**config.mk**
```make
export PLATFORM = asap7
export DESIGN_NAME = pll_lock_supervisor
export DESIGN_NICKNAME = d
export VERILOG_FILES = /design/src/rtl/pll_lock_supervisor.sv
export SDC_FILE = /design/constraint.sdc
export NUM_CORES = 1
export LEC_CHECK = 0
export ABC_AREA = 1
export BUFFER_PORTS_ARGS = -buffer_cell BUFx4_ASAP7_75t_R
export CORE_MARGIN = 2
export CORE_UTILIZATION = 60
export CORNER = TC
export DETAILED_ROUTE_END_ITERATION = 12
export HOLD_SLACK_MARGIN = 10.0
export PLACE_DENSITY = 0.88
export SLEW_MARGIN = 20
export SYNTH_ARGS = -nofsm -noshare
export SYNTH_HDL_FRONTEND = slang
export SYNTH_SLANG_ARGS = --single-unit
```
**constraint.sdc**
```tcl
# times in ps, capacitances in fF
create_clock -name clk_100MHz -period 394 [get_ports clk_100MHz]
set_clock_uncertainty 10 [all_clocks]
set_input_delay 39.4 -clock clk_100MHz [delete_from_list [all_inputs] [get_ports clk_100MHz]]
set_output_delay 39.4 -clock clk_100MHz [all_outputs]
set_load 3 [all_outputs]
```
**src/rtl/pll_lock_supervisor.sv**
```systemverilog
// pll_lock_supervisor
// Sequences the EHXPLLL: holds the PLL in reset, waits for LOCK, debounces it,
// retries on timeout and gates the reset of the PLL-clocked logic.
// Everything runs on the 100 MHz reference clock, which is valid before lock.
// Optional feature macro: PLL_SUP_LOSS_CNT_EN
//   defined   -> loss_cnt counts RUN->WAIT_LOCK transitions, saturating at 255
//   undefined -> loss_cnt is tied to zero and no counter flops are built
module pll_lock_supervisor #(
  parameter int PLL_RST_CYCLES      = 16,
  parameter int LOCK_TIMEOUT_CYCLES = 65536,
  parameter int STABLE_CYCLES       = 1024,
  parameter int MAX_RETRIES         = 3,
  localparam int RW = (MAX_RETRIES > 0) ? $clog2(MAX_RETRIES + 1) : 1
) (
  input  logic          clk_100MHz,
  input  logic          rst_n,
  input  logic          pll_locked,
  input  logic          retry_req,
  output logic          pll_rst,
  output logic          sys_rst_n,
  output logic          ready,
  output logic          fail,
  output logic [RW-1:0] retry_cnt,
  output logic [7:0]    loss_cnt
);

  // The timer only has to reach the largest of the three cycle counts minus one.
  localparam int MAX_A   = (PLL_RST_CYCLES > LOCK_TIMEOUT_CYCLES) ? PLL_RST_CYCLES : LOCK_TIMEOUT_CYCLES;
  localparam int MAX_CYC = (MAX_A > STABLE_CYCLES) ? MAX_A : STABLE_CYCLES;
  localparam int TW      = (MAX_CYC > 1) ? $clog2(MAX_CYC) : 1;

  localparam logic [TW-1:0] RST_LAST     = TW'(PLL_RST_CYCLES - 1);
  localparam logic [TW-1:0] TIMEOUT_LAST = TW'(LOCK_TIMEOUT_CYCLES - 1);
  localparam logic [TW-1:0] STABLE_LAST  = TW'(STABLE_CYCLES - 1);
  localparam logic [TW-1:0] TIMER_ONE    = TW'(1);
  localparam logic [RW-1:0] RETRY_LIMIT  = RW'(MAX_RETRIES);
  localparam logic [RW-1:0] RETRY_ONE    = RW'(1);

  typedef enum logic [2:0] {
    RESET_PLL,
    WAIT_LOCK,
    STABLE,
    RUN,
    FAIL
  } state_t;

  state_t        state;
  logic [TW-1:0] timer;
  logic [1:0]    sync_q;
  logic          locked_s;

  // Two-flop synchronizer bringing the asynchronous LOCK pin into this domain.
  always_ff @(posedge clk_100MHz or negedge rst_n) begin
    if (!rst_n) begin
      sync_q <= 2'b00;
    end else begin
      sync_q <= {sync_q[0], pll_locked};
    end
  end

  assign locked_s = sync_q[1];

  // Sequencer: every output is updated on the same edge as the state it belongs to.
  always_ff @(posedge clk_100MHz or negedge rst_n) begin
    if (!rst_n) begin
      state     <= RESET_PLL;
      timer     <= '0;
      pll_rst   <= 1'b1;
      sys_rst_n <= 1'b0;
      ready     <= 1'b0;
      fail      <= 1'b0;
      retry_cnt <= '0;
    end else begin
      case (state)
        RESET_PLL: begin
          if (timer == RST_LAST) begin
            state   <= WAIT_LOCK;
            timer   <= '0;
            pll_rst <= 1'b0;
          end else begin
            timer <= timer + TIMER_ONE;
          end
        end
        WAIT_LOCK: begin
          if (locked_s) begin
            state <= STABLE;
            timer <= '0;
          end else if (timer == TIMEOUT_LAST) begin
            timer <= '0;
            if (retry_cnt == RETRY_LIMIT) begin
              state <= FAIL;
              fail  <= 1'b1;
            end else begin
              state     <= RESET_PLL;
              pll_rst   <= 1'b1;
              retry_cnt <= retry_cnt + RETRY_ONE;
            end
          end else begin
            timer <= timer + TIMER_ONE;
          end
        end
        STABLE: begin
          if (!locked_s) begin
            state <= WAIT_LOCK;
            timer <= '0;
          end else if (timer == STABLE_LAST) begin
            state     <= RUN;
            timer     <= '0;
            retry_cnt <= '0;
            sys_rst_n <= 1'b1;
            ready     <= 1'b1;
          end else begin
            timer <= timer + TIMER_ONE;
          end
        end
        RUN: begin
          if (!locked_s) begin
            state     <= WAIT_LOCK;
            timer     <= '0;
            sys_rst_n <= 1'b0;
            ready     <= 1'b0;
          end
        end
        FAIL: begin
          if (retry_req) begin
            state     <= RESET_PLL;
            timer     <= '0;
            pll_rst   <= 1'b1;
            fail      <= 1'b0;
            retry_cnt <= '0;
          end
        end
        default: begin
          state     <= RESET_PLL;
          timer     <= '0;
          pll_rst   <= 1'b1;
          sys_rst_n <= 1'b0;
          ready     <= 1'b0;
          fail      <= 1'b0;
          retry_cnt <= '0;
        end
      endcase
    end
  end

`ifdef PLL_SUP_LOSS_CNT_EN
  // Saturating count of lock losses while running; only rst_n clears it.
  always_ff @(posedge clk_100MHz or negedge rst_n) begin
    if (!rst_n) begin
      loss_cnt <= 8'd0;
    end else if ((state == RUN) && !locked_s && (loss_cnt != 8'hFF)) begin
      loss_cnt <= loss_cnt + 8'd1;
    end
  end
`else
  assign loss_cnt = 8'd0;
`endif

endmodule

```
==> impl_metrics.py, run 1 <==
metrics = {
    "clocking": {
        "clk_path_buf_depth": 2,
        "cts_setup_buffers": 0,
        "clock_sinks": 26,
        "tritoncts": "done",
        "cts_max_level": 1,
        "insertion_delay_ps": 50,
        "cts_root_buf": "BUFx2",
        "cts_buffers": 3,
        "clk_pin_slew_worst_paths_ps": 43,
    },
    "detailed_routing": {
        "drt_wl_total_um": 405,
        "wl_m2_um": 152,
        "ant_nets": 0,
        "dr_total_vias": 1697,
        "drc": 0,
        "wl_m3_um": 197,
        "m4WireLength_um": 41,
        "post_drt_via_cell_ratio": 5.91,
        "drt_iter0_markers": 32,
        "dr.pass1.iters": 2,
        "wl_per_cell_um": 1.41,
    },
    "placement": {
        "dp_hpwl_um": 323,
        "dpl_cell_area_sq_um": 29.7,
        "portBuffers": 9,
        "place.gp.congestion": 0.523,
    },
    "worst_setup_path": {
        "worstPathMaxFanout": 18,
        "r2r_setup_slack_ps": 50,
        "setup.worst_path.class": "register to register",
        "crit_chain": "NOR2x2 > NAND2x2 > NOR2x2 > NAND2x2 > OAI21x1 > NOR2x2 > NOR2x2 > AOI21x1 > NOR2x1",
        "startpoint_type": "register",
        "r2r_start": "timer[0]$_DFFE_PN0P_",
        "critPathArrivalTime_ps": 369,
        "worstPathRequired_ps": 419,
        "rr_worst_depth": 9,
        "crit_cells": 9,
        "cp_top_family": "simple AND/OR/NAND/NOR gates",
        "r2r_end": "state[0]$_DFFE_PN0P_",
        "crit_buf_inv": 0,
        "slowest_delay_ps": 92,
        "cp_common_cell": "NOR2x2",
        "crit_path_end_kind": "register",
        "crit_slowest_cell": "DFFASRHQNx1",
        "crit_path_start": "timer[0]$_DFFE_PN0P_",
        "crit_path_end": "state[0]$_DFFE_PN0P_",
    },
    "floorplan": {
        "rows": 24,
        "die_x_um": 10.7,
        "initial_utilization_pct": 62.7,
        "die_area_sq_um": 115,
        "core_area_sq_um": 43.0,
        "ioPinCount": 18,
        "die_y_um": 10.7,
    },
    "global_route": {
        "grt_pass1_vias": 1524,
        "grt-ovfl-total": 0,
        "grt_pass1_wl_um": 673,
        "track_usage_pct": 4.42,
        "grt_max_degree": 27,
    },
    "finish": {
        "final_area_sq_um": 30.4,
        "area_delta_synth_final_pct": 12.7,
        "drive_gt1_share_pct": 20.9,
        "n_antenna_cell": 0,
        "nets": 244,
    },
    "run": {
        "maxCapViolations": 0,
    },
    "timing": {
        "max_freq_mhz": 2900,
        "rsz0062_at_grt": "false",
        "relSlewSlack_pct": 63.4,
        "tightest_slew_ps": 117,
        "drv_slew": 0,
        "period_share_pct": 87.4,
        "final.setup.tns_ps": 0,
        "finalHoldViolCount": 0,
        "setup_violations": 0,
        "finalCriticalPeriod_ps": 344,
    },
    "logic_synthesis": {
        "synth-adder-area-share_pct": 0,
        "syn-cell-area_sq_um": 27.0,
        "synth_xor_area_share_pct": 5.35,
        "ys_seq_elements": 26,
        "synth_cell_types": 26,
        "syn-instance-count": 201,
        "synth-simple-area-share_pct": 30.5,
        "ys_seq_area_share_pct": 36.5,
        "avgSynthCellArea_sq_um": 0.134,
        "synth_comb_area_leader": "simple AND/OR/NAND/NOR gates",
        "synth_compound_area_share_pct": 18.3,
        "ys.warnings.count": 1,
    },
    "run_status": {
        "status": "completed",
    },
    "power": {
        "peakVddDrop_mv": 3.03,
        "power_density_mw_per_mm2": 10700,
        "cellLeakagePower_nw": 20.4,
    },
    "worst_hold_path": {
        "hold_class": "primary input to register",
    },
}
flip-flops by register name, summed over array words and instances (netlist names):
name       count
fail           1
pll_rst        1
ready          1
retry_cnt      2
state          3
sync_q         2
timer         16
kinds of logic after synthesis:
family	after synthesis
simple gates	81
compound gates	42
buf+inv	41
flops	26
xor+xnor	9
other cells	2
report_power, final:
group	leakage [nW]	switching, mW	internal [mW]
logic	16.0	0.124	0.0698
clock network	0.443	0.0227	0.0164
registers	3.95	0.0175	0.0744
total	20.4	0.164	0.161
synth_stat cells:
cell type,count,area [sq um]
AND3x1,3,0.262
AO21x1,11,0.962
AND4x1,1,0.102
INVx2,3,0.175
OA21x2,4,0.408
BUFx3,1,0.0875
NAND2x2,2,0.292
AND2x2,7,0.612
AOI21x1,5,0.583
XNOR2x2,4,0.642
NAND2x1,23,2.01
OAI21x1,8,0.933
NOR2x2,5,0.729
BUFx2,11,0.802
INVx1,25,1.09
TIEHIx1,1,0.0437
NAND3x1,7,1.12
DFFASRHQNx1,26,9.86
TIELOx1,1,0.0437
OAI22x1,14,2.04
OR2x2,1,0.0875
BUFx12f,1,0.262
NOR3x1,3,0.481
NOR2x1,24,2.10
OR3x1,5,0.437
XOR2x2,5,0.802
placed cells by master, fill, tap and decap left out:
cell / netlist / routed
DFFASRHQNx1: 26 / 26
TIEHIx1: 1 / 26
INVx1: 25 / 25
NOR2x1: 24 / 24
NAND2x1: 23 / 23
OAI22x1: 14 / 14
AO21x1: 11 / 11
BUFx4: 0 / 9
OAI21x1: 8 / 8
TIELOx1: 1 / 8
AND2x2: 7 / 7
NAND3x1: 7 / 7
BUFx2: 11 / 7
NOR2x2: 5 / 5
OR3x1: 5 / 5
AOI21x1: 5 / 5
XOR2x2: 5 / 5
XNOR2x2: 4 / 4
OA21x2: 4 / 4
INVx2: 3 / 3
NOR3x1: 3 / 3
AND3x1: 3 / 3
NAND2x2: 2 / 2
BUFx3: 1 / 2
AND4x1: 1 / 1
OR2x2: 1 / 1
BUFx8: 0 / 1
worst reg2reg max path: stages, from the launching register on:
cell and delay [ps]:
DFFASRHQNx1 92, NOR2x2 25, NAND2x2 18, NOR2x2 29, NAND2x2 23, OAI21x1 26
NOR2x2 17, NOR2x2 50, AOI21x1 24, NOR2x1 15
timing repair:
action                                 CTS  global route
hold buffers                             4             0
endpoints found under the hold margin   27             0
setup endpoints to repair                0             0
gates resized for setup                  0             0
per-layer routing:
layer | vias to the layer above | GRT usage (%) | part of all wire (%)
M6 | 0 | 0 | 0
M5 | 0 | 1.25 | 3.5
M3 | 102 | 8.92 | 49
M1 | 677 | - | -
M4 | 13 | 1.22 | 10
M7 | - | 0 | 0
M2 | 905 | 9.99 | 38
metrics by stage:
step	instances	hold WS [ps]	total power, mW	utilization, %	setup slack, ps
3_3_place_gp	279	37.0	0.286	69.0	61.1
5_1_grt	287	11.2	0.339	70.6	37.6
2_1_floorplan	233	2.73	0.270	-	74.3
3_5_place_dp	279	38.9	0.287	69.0	54.4
4_1_cts	287	12.2	0.326	70.6	49.0
6_report	287	13.0	0.325	70.6	49.6
cell type report:
type / instances / area (sq um)
Multi-Input combinational cell: 132 / 14.6
Fill cell: 221 / 12.6
Sequential cell: 26 / 9.86
Tie cell: 34 / 1.49
Tap cell: 48 / 1.40
Timing Repair Buffer: 15 / 1.39
Inverter: 28 / 1.27
Clock buffer: 4 / 0.394
how the worst min path moves through the flow:
| stage | depth (start not counted) | slack [ps] | to | from |
|---|---|---|---|---|
| floorplan | 0 | 3 | pll_rst$_DFFE_PN1P_ | rst_n |
| global placement | 1 | 37 | sync_q[1]$_DFF_PN0_ | sync_q[0]$_DFF_PN0_ |
| detailed placement | 1 | 39 | sync_q[1]$_DFF_PN0_ | sync_q[0]$_DFF_PN0_ |
| CTS | 3 | 12 | sync_q[0]$_DFF_PN0_ | pll_locked |
| global route | 3 | 11 | sync_q[0]$_DFF_PN0_ | pll_locked |
| finish | 3 | 13 | sync_q[0]$_DFF_PN0_ | pll_locked |
Power figures use the tool's default switching activity.
==> inputs of run 2 (changes only) <==
--- a/config.mk
+++ b/config.mk
@@ -10,8 +10,10 @@
 export CORE_MARGIN = 2
 export CORE_UTILIZATION = 60
 export CORNER = TC
+export CTS_CLUSTER_SIZE = 10
 export DETAILED_ROUTE_END_ITERATION = 12
 export HOLD_SLACK_MARGIN = 10.0
+export MAX_ROUTING_LAYER = M5
 export PLACE_DENSITY = 0.88
 export SLEW_MARGIN = 20
 export SYNTH_ARGS = -nofsm -noshare
==> run 2 against run 1 <==
Sequential power about the same. Utilization unchanged. Cell count is the same. Die area unchanged. Fmax decreased by 1.0%. Clock-buffer cell count unchanged. Sequential share of layout area unchanged. Setup slack worse by 3.5 ps. Register-to-register slack got worse by 3 ps. Power is 0.19% higher. Clock power increased by 1%.
==> impl_metrics.py, run 2 (same netlist as run 1, synthesis figures left out) <==
metrics = {
    "run_status": {
        "status": "completed",
    },
    "placement": {
        "dp.cells": 279,
        "place.gp.congestion": 0.563,
        "portBuffers": 9,
        "dp_hpwl_um": 312,
    },
    "finish": {
        "reg_top3": "timer x16, state x3",
        "fin_cells": 287,
        "regMostFlops": "timer",
        "area_delta_synth_final_pct": 12.7,
        "nFillCells": 225,
        "final_cell_mix": "DFFASRHQNx1 (26), TIEHIx1 (26), INVx1 (25), NOR2x1 (24), NAND2x1 (23)",
        "n_antenna_cell": 0,
        "largest_register_ffs": 16,
        "nets": 244,
        "drive_gt1_share_pct": 20.9,
    },
    "clocking": {
        "clock_sinks": 26,
        "cts-resized-gates": 0,
        "cts_root_buf": "BUFx2",
        "cts_max_level": 1,
        "hold_buffers": 4,
        "insertion_delay_ps": 51,
        "clk_pin_slew_worst_paths_ps": 44,
        "cts_setup_buffers": 0,
        "tritoncts": "done",
        "cts_buffers": 3,
        "clk_path_buf_depth": 2,
    },
    "global_route": {
        "grt-ovfl-total": 0,
        "grt_max_degree": 27,
        "grt_pass1_vias": 1485,
        "grt_pass1_wl_um": 659,
        "track_usage_pct": 5.73,
    },
    "worst_setup_path": {
        "worstPathMaxFanout": 18,
        "crit_path_end_kind": "register",
        "slowest_delay_ps": 91,
        "cp_top_family": "simple AND/OR/NAND/NOR gates",
        "worstPathRequired_ps": 418,
        "crit_buf_inv": 0,
        "setup.worst_path.class": "register to register",
        "critPathArrivalTime_ps": 372,
        "startpoint_type": "register",
        "cp_common_cell": "NOR2x2",
        "crit_chain": "NOR2x2 > NAND2x2 > NOR2x2 > NAND2x2 > OAI21x1 > NOR2x2 > NOR2x2 > AOI21x1 > NOR2x1",
        "crit_slowest_cell": "DFFASRHQNx1",
    },
    "detailed_routing": {
        "post_drt_via_cell_ratio": 5.83,
        "wl_per_cell_um": 1.37,
        "drc": 0,
        "wl_m3_um": 183,
        "drt_wl_total_um": 394,
        "wl_m2_um": 160,
        "drt_iter0_markers": 24,
        "m4WireLength_um": 34,
        "dr.pass1.iters": 2,
        "ant_nets": 0,
        "dr_total_vias": 1672,
    },
    "timing": {
        "period_share_pct": 88.3,
        "finalCriticalPeriod_ps": 348,
        "hold_ws_ps": 12.2,
        "relSlewSlack_pct": 64.2,
        "setup_violations": 0,
        "drv_slew": 0,
        "rsz0062_at_grt": "false",
        "final.setup.tns_ps": 0,
        "max_freq_mhz": 2870,
        "tightest_slew_ps": 114,
        "finalHoldViolCount": 0,
    },
    "power": {
        "cellLeakagePower_nw": 20.4,
        "power_density_mw_per_mm2": 10700,
        "peakVddDrop_mv": 2.97,
    },
    "floorplan": {
        "initial_utilization_pct": 62.7,
        "die_y_um": 10.7,
        "die_area_sq_um": 115,
        "rows": 24,
        "ioPinCount": 18,
        "core_area_sq_um": 43.0,
        "die_x_um": 10.7,
    },
    "run": {
        "maxCapViolations": 0,
    },
    "worst_hold_path": {
        "hold_class": "primary input to register",
    },
}
-- run 2: cell counts in the layout (fill, tap and decap cells not counted) --
Identical to the previous run, type by type.
-- run 2: cell type report --
class	instances	area (sq um)	share of cell area, %
clock buffer	4	0.394	1.29
sequential	26	9.86	32.4
tap	48	1.40	4.60
multi-input combinational	132	14.6	48.1
tie	34	1.49	4.89
timing repair buffer	15	1.39	4.56
inverter	28	1.27	4.17
-- run 2: report_power, final --
part	internal, mW	switching [mW]	leakage, nW
combinational	0.0698	0.125	16.0
sequential	0.0744	0.0172	3.95
clock	0.0164	0.0232	0.443
-- run 2: worst min-delay path: stages --
cell   delay (ps)
BUFx2          15
BUFx4          24
BUFx2          18
-- run 2: per-layer routing --
metal | share of wire (%) | global-route usage, %
M7 | 0 | -
M6 | 0 | -
M5 | 3.8 | 1.33
M4 | 8.6 | 1.33
M3 | 46 | 8.21
M2 | 41 | 10.5
-- run 2: metrics by stage --
step / total power [mW] / util, % / instance area, sq um / worst slack, ps
2_1_floorplan: 0.270 / - / 28.4 / 74.3
5_1_grt: 0.339 / 70.6 / 30.4 / 31.3
3_3_place_gp: 0.286 / 69.0 / 29.7 / 60.9
3_5_place_dp: 0.287 / 69.0 / 29.7 / 56.0
4_1_cts: 0.326 / 70.6 / 30.4 / 47.5
6_report: 0.326 / 70.6 / 30.4 / 46.1
-- run 2: worst paths after layout --
path / from / end / slack [ps] / cells past startpoint
min in group asynchronous: rst_n / ready$_DFFE_PN0P_ / 26 / 3
worst min-delay path: pll_locked / sync_q[0]$_DFF_PN0_ / 12 / 3
worst min register to register: sync_q[0]$_DFF_PN0_ / sync_q[1]$_DFF_PN0_ / 38 / 1
worst max register to register: timer[0]$_DFFE_PN0P_ / state[1]$_DFFE_PN0P_ / 46 / 9
worst max-delay path: timer[0]$_DFFE_PN0P_ / state[1]$_DFFE_PN0P_ / 46 / 9
max in group asynchronous: rst_n / pll_rst$_DFFE_PN1P_ / 294 / 3
==> inputs of run 3 (changes only) <==
--- a/config.mk
+++ b/config.mk
@@ -10,6 +10,7 @@
 export CORE_MARGIN = 2
 export CORE_UTILIZATION = 60
 export CORNER = TC
+export CTS_BUF_LIST = BUFx4_ASAP7_75t_R
 export CTS_CLUSTER_SIZE = 10
 export DETAILED_ROUTE_END_ITERATION = 12
 export HOLD_SLACK_MARGIN = 10.0
==> run 3 against run 2 <==
Non-clock buffer count stayed put. Global-route usage is 0.11 points higher. Largest power group unchanged. Critical path type unchanged. Hold slack improved by 1.0 ps. Largest cell class unchanged. Clock power is 3% lower. Design area about the same. Clock-buffer cell count is 1 lower.
==> impl_metrics.py, run 3 (same netlist as run 1, synthesis figures left out) <==
metrics = {
    "timing": {
        "finalHoldViolCount": 0,
        "rsz0062_at_grt": "false",
        "setup_violations": 0,
        "period_share_pct": 86.3,
        "tightest_slew_ps": 122,
        "finalCriticalPeriod_ps": 340,
        "final.setup.tns_ps": 0,
        "drv_slew": 0,
        "max_freq_mhz": 2940,
        "relSlewSlack_pct": 62.0,
        "fin_ws_ps": 54.0,
    },
    "worst_setup_path": {
        "worstPathRequired_ps": 423,
        "crit_cells": 9,
        "startpoint_type": "register",
        "rr_worst_depth": 9,
        "setup.worst_path.class": "register to register",
        "cp_common_cell": "NOR2x2",
        "cp_top_family": "simple AND/OR/NAND/NOR gates",
        "crit_path_end_kind": "register",
        "crit_buf_inv": 0,
        "crit_chain": "NOR2x2 > NAND2x2 > NOR2x2 > NAND2x2 > OAI21x1 > NOR2x2 > NOR2x2 > AOI21x1 > NOR2x1",
        "crit_slowest_cell": "DFFASRHQNx1",
        "slowest_delay_ps": 87,
        "worstPathMaxFanout": 18,
        "critPathArrivalTime_ps": 369,
    },
    "finish": {
        "regMostFlops": "timer",
        "register_area_sq_um": 9.86,
        "area_delta_synth_final_pct": 12.6,
        "reg_top3": "timer x16, state x3",
        "nFillCells": 224,
        "n_antenna_cell": 0,
        "final_cell_mix": "DFFASRHQNx1 (26), TIEHIx1 (26), INVx1 (25), NOR2x1 (24), NAND2x1 (23)",
        "utilization_pct": 70.6,
        "nets": 244,
        "multi_input_area_sq_um": 14.6,
        "largest_register_ffs": 16,
        "drive_gt1_share_pct": 20.9,
    },
    "floorplan": {
        "ioPinCount": 18,
        "die_area_sq_um": 115,
        "rows": 24,
        "die_y_um": 10.7,
        "initial_utilization_pct": 62.7,
        "core_area_sq_um": 43.0,
        "die_x_um": 10.7,
    },
    "clocking": {
        "clk_pin_slew_worst_paths_ps": 27,
        "cts-resized-gates": 0,
        "tritoncts": "done",
        "cts_max_level": 1,
        "clk_path_buf_depth": 2,
        "cts_buffers": 3,
        "clock_sinks": 26,
        "cts_root_buf": "BUFx4",
        "insertion_delay_ps": 55,
    },
    "worst_hold_path": {
        "whs_path_depth": 3,
        "hold_class": "primary input to register",
    },
    "detailed_routing": {
        "wl_m3_um": 182,
        "drt_iter0_markers": 22,
        "wl_m2_um": 161,
        "m4WireLength_um": 33,
        "drc": 0,
        "dr_total_vias": 1675,
        "ant_nets": 0,
        "wl_per_cell_um": 1.37,
        "drt_wl_total_um": 393,
        "dr.pass1.iters": 2,
        "post_drt_via_cell_ratio": 5.84,
    },
    "global_route": {
        "grt-ovfl-total": 0,
        "grt_max_degree": 27,
        "grt_pass1_wl_um": 655,
        "gr-max-usage-layer": "M2",
        "grt_pass1_vias": 1469,
        "m2_usage_pct": 10.4,
        "track_usage_pct": 5.83,
        "use_m3_pct": 8.13,
        "use_m4_pct": 1.83,
    },
    "placement": {
        "place.gp.congestion": 0.563,
        "portBuffers": 9,
        "dp_hpwl_um": 312,
        "dp_slack_ps": 56.0,
    },
    "power": {
        "peakVddDrop_mv": 2.71,
        "power_density_mw_per_mm2": 10700,
        "cellLeakagePower_nw": 20.3,
    },
    "run_status": {
        "status": "completed",
    },
    "run": {
        "maxCapViolations": 0,
    },
}
run 3: cell types whose count changed in the layout (fill, tap and decap cells not counted), sizes merged:
| cell | previous run | this run |
|---|---|---|
| BUF | 19 | 18 |
| INV | 28 | 29 |
run 3: worst paths after layout:
| kind | slack, ps | start | endpoint |
|---|---|---|---|
| max | 54 | timer[0]$_DFFE_PN0P_ | state[0]$_DFFE_PN0P_ |
| min | 13 | pll_locked | sync_q[0]$_DFF_PN0_ |
| max reg2reg | 54 | timer[0]$_DFFE_PN0P_ | state[0]$_DFFE_PN0P_ |
| min reg2reg | 39 | sync_q[0]$_DFF_PN0_ | sync_q[1]$_DFF_PN0_ |
| max in group asynchronous | 298 | rst_n | pll_rst$_DFFE_PN1P_ |
| min in group asynchronous | 22 | rst_n | ready$_DFFE_PN0P_ |
run 3: worst register-to-register path, stage delays in order (launching register included):
cell,delay [ps]
DFFASRHQNx1,87
NOR2x2,25
NAND2x2,18
NOR2x2,28
NAND2x2,24
OAI21x1,27
NOR2x2,17
NOR2x2,51
AOI21x1,22
NOR2x1,15
run 3: final cells by class:
cell class,count,area share [%]
Multi-Input combinational cell,132,48.1
Sequential cell,26,32.5
Tie cell,34,4.90
Tap cell,48,4.61
Timing Repair Buffer,15,4.56
Inverter,28,4.18
Clock buffer,3,1.01
Clock inverter,1,0.192
run 3: power by group:
group	leakage (nW)	switching (mW)	internal [mW]
Sequential	3.95	0.0173	0.0748
Clock	0.409	0.0239	0.0146
Combinational	16.0	0.124	0.0698
run 3: metal layers:
metal / up-vias / part of all wire [%]
M4: 13 / 8.4
M6: 0 / 0
M1: 677 / -
M7: - / 0
M2: 904 / 41
M5: 0 / 4.1
M3: 81 / 46
run 3: timing repair:
| item | CTS | global route |
|---|---|---|
| endpoints found under the hold margin | 27 | 0 |
| setup endpoints to repair | 0 | 0 |
| hold buffers | 4 | 0 |
| setup buffers | 0 | 0 |
run 3: per-stage QoR:
stage | area, sq um | power (mW) | instances | hold slack (ps)
floorplan | 28.4 | 0.270 | 233 | 2.73
global placement | 29.7 | 0.286 | 279 | 37.0
detailed placement | 29.7 | 0.287 | 279 | 40.0
CTS | 30.4 | 0.325 | 287 | 12.8
global route | 30.4 | 0.339 | 287 | 11.3
finish | 30.4 | 0.325 | 287 | 13.2
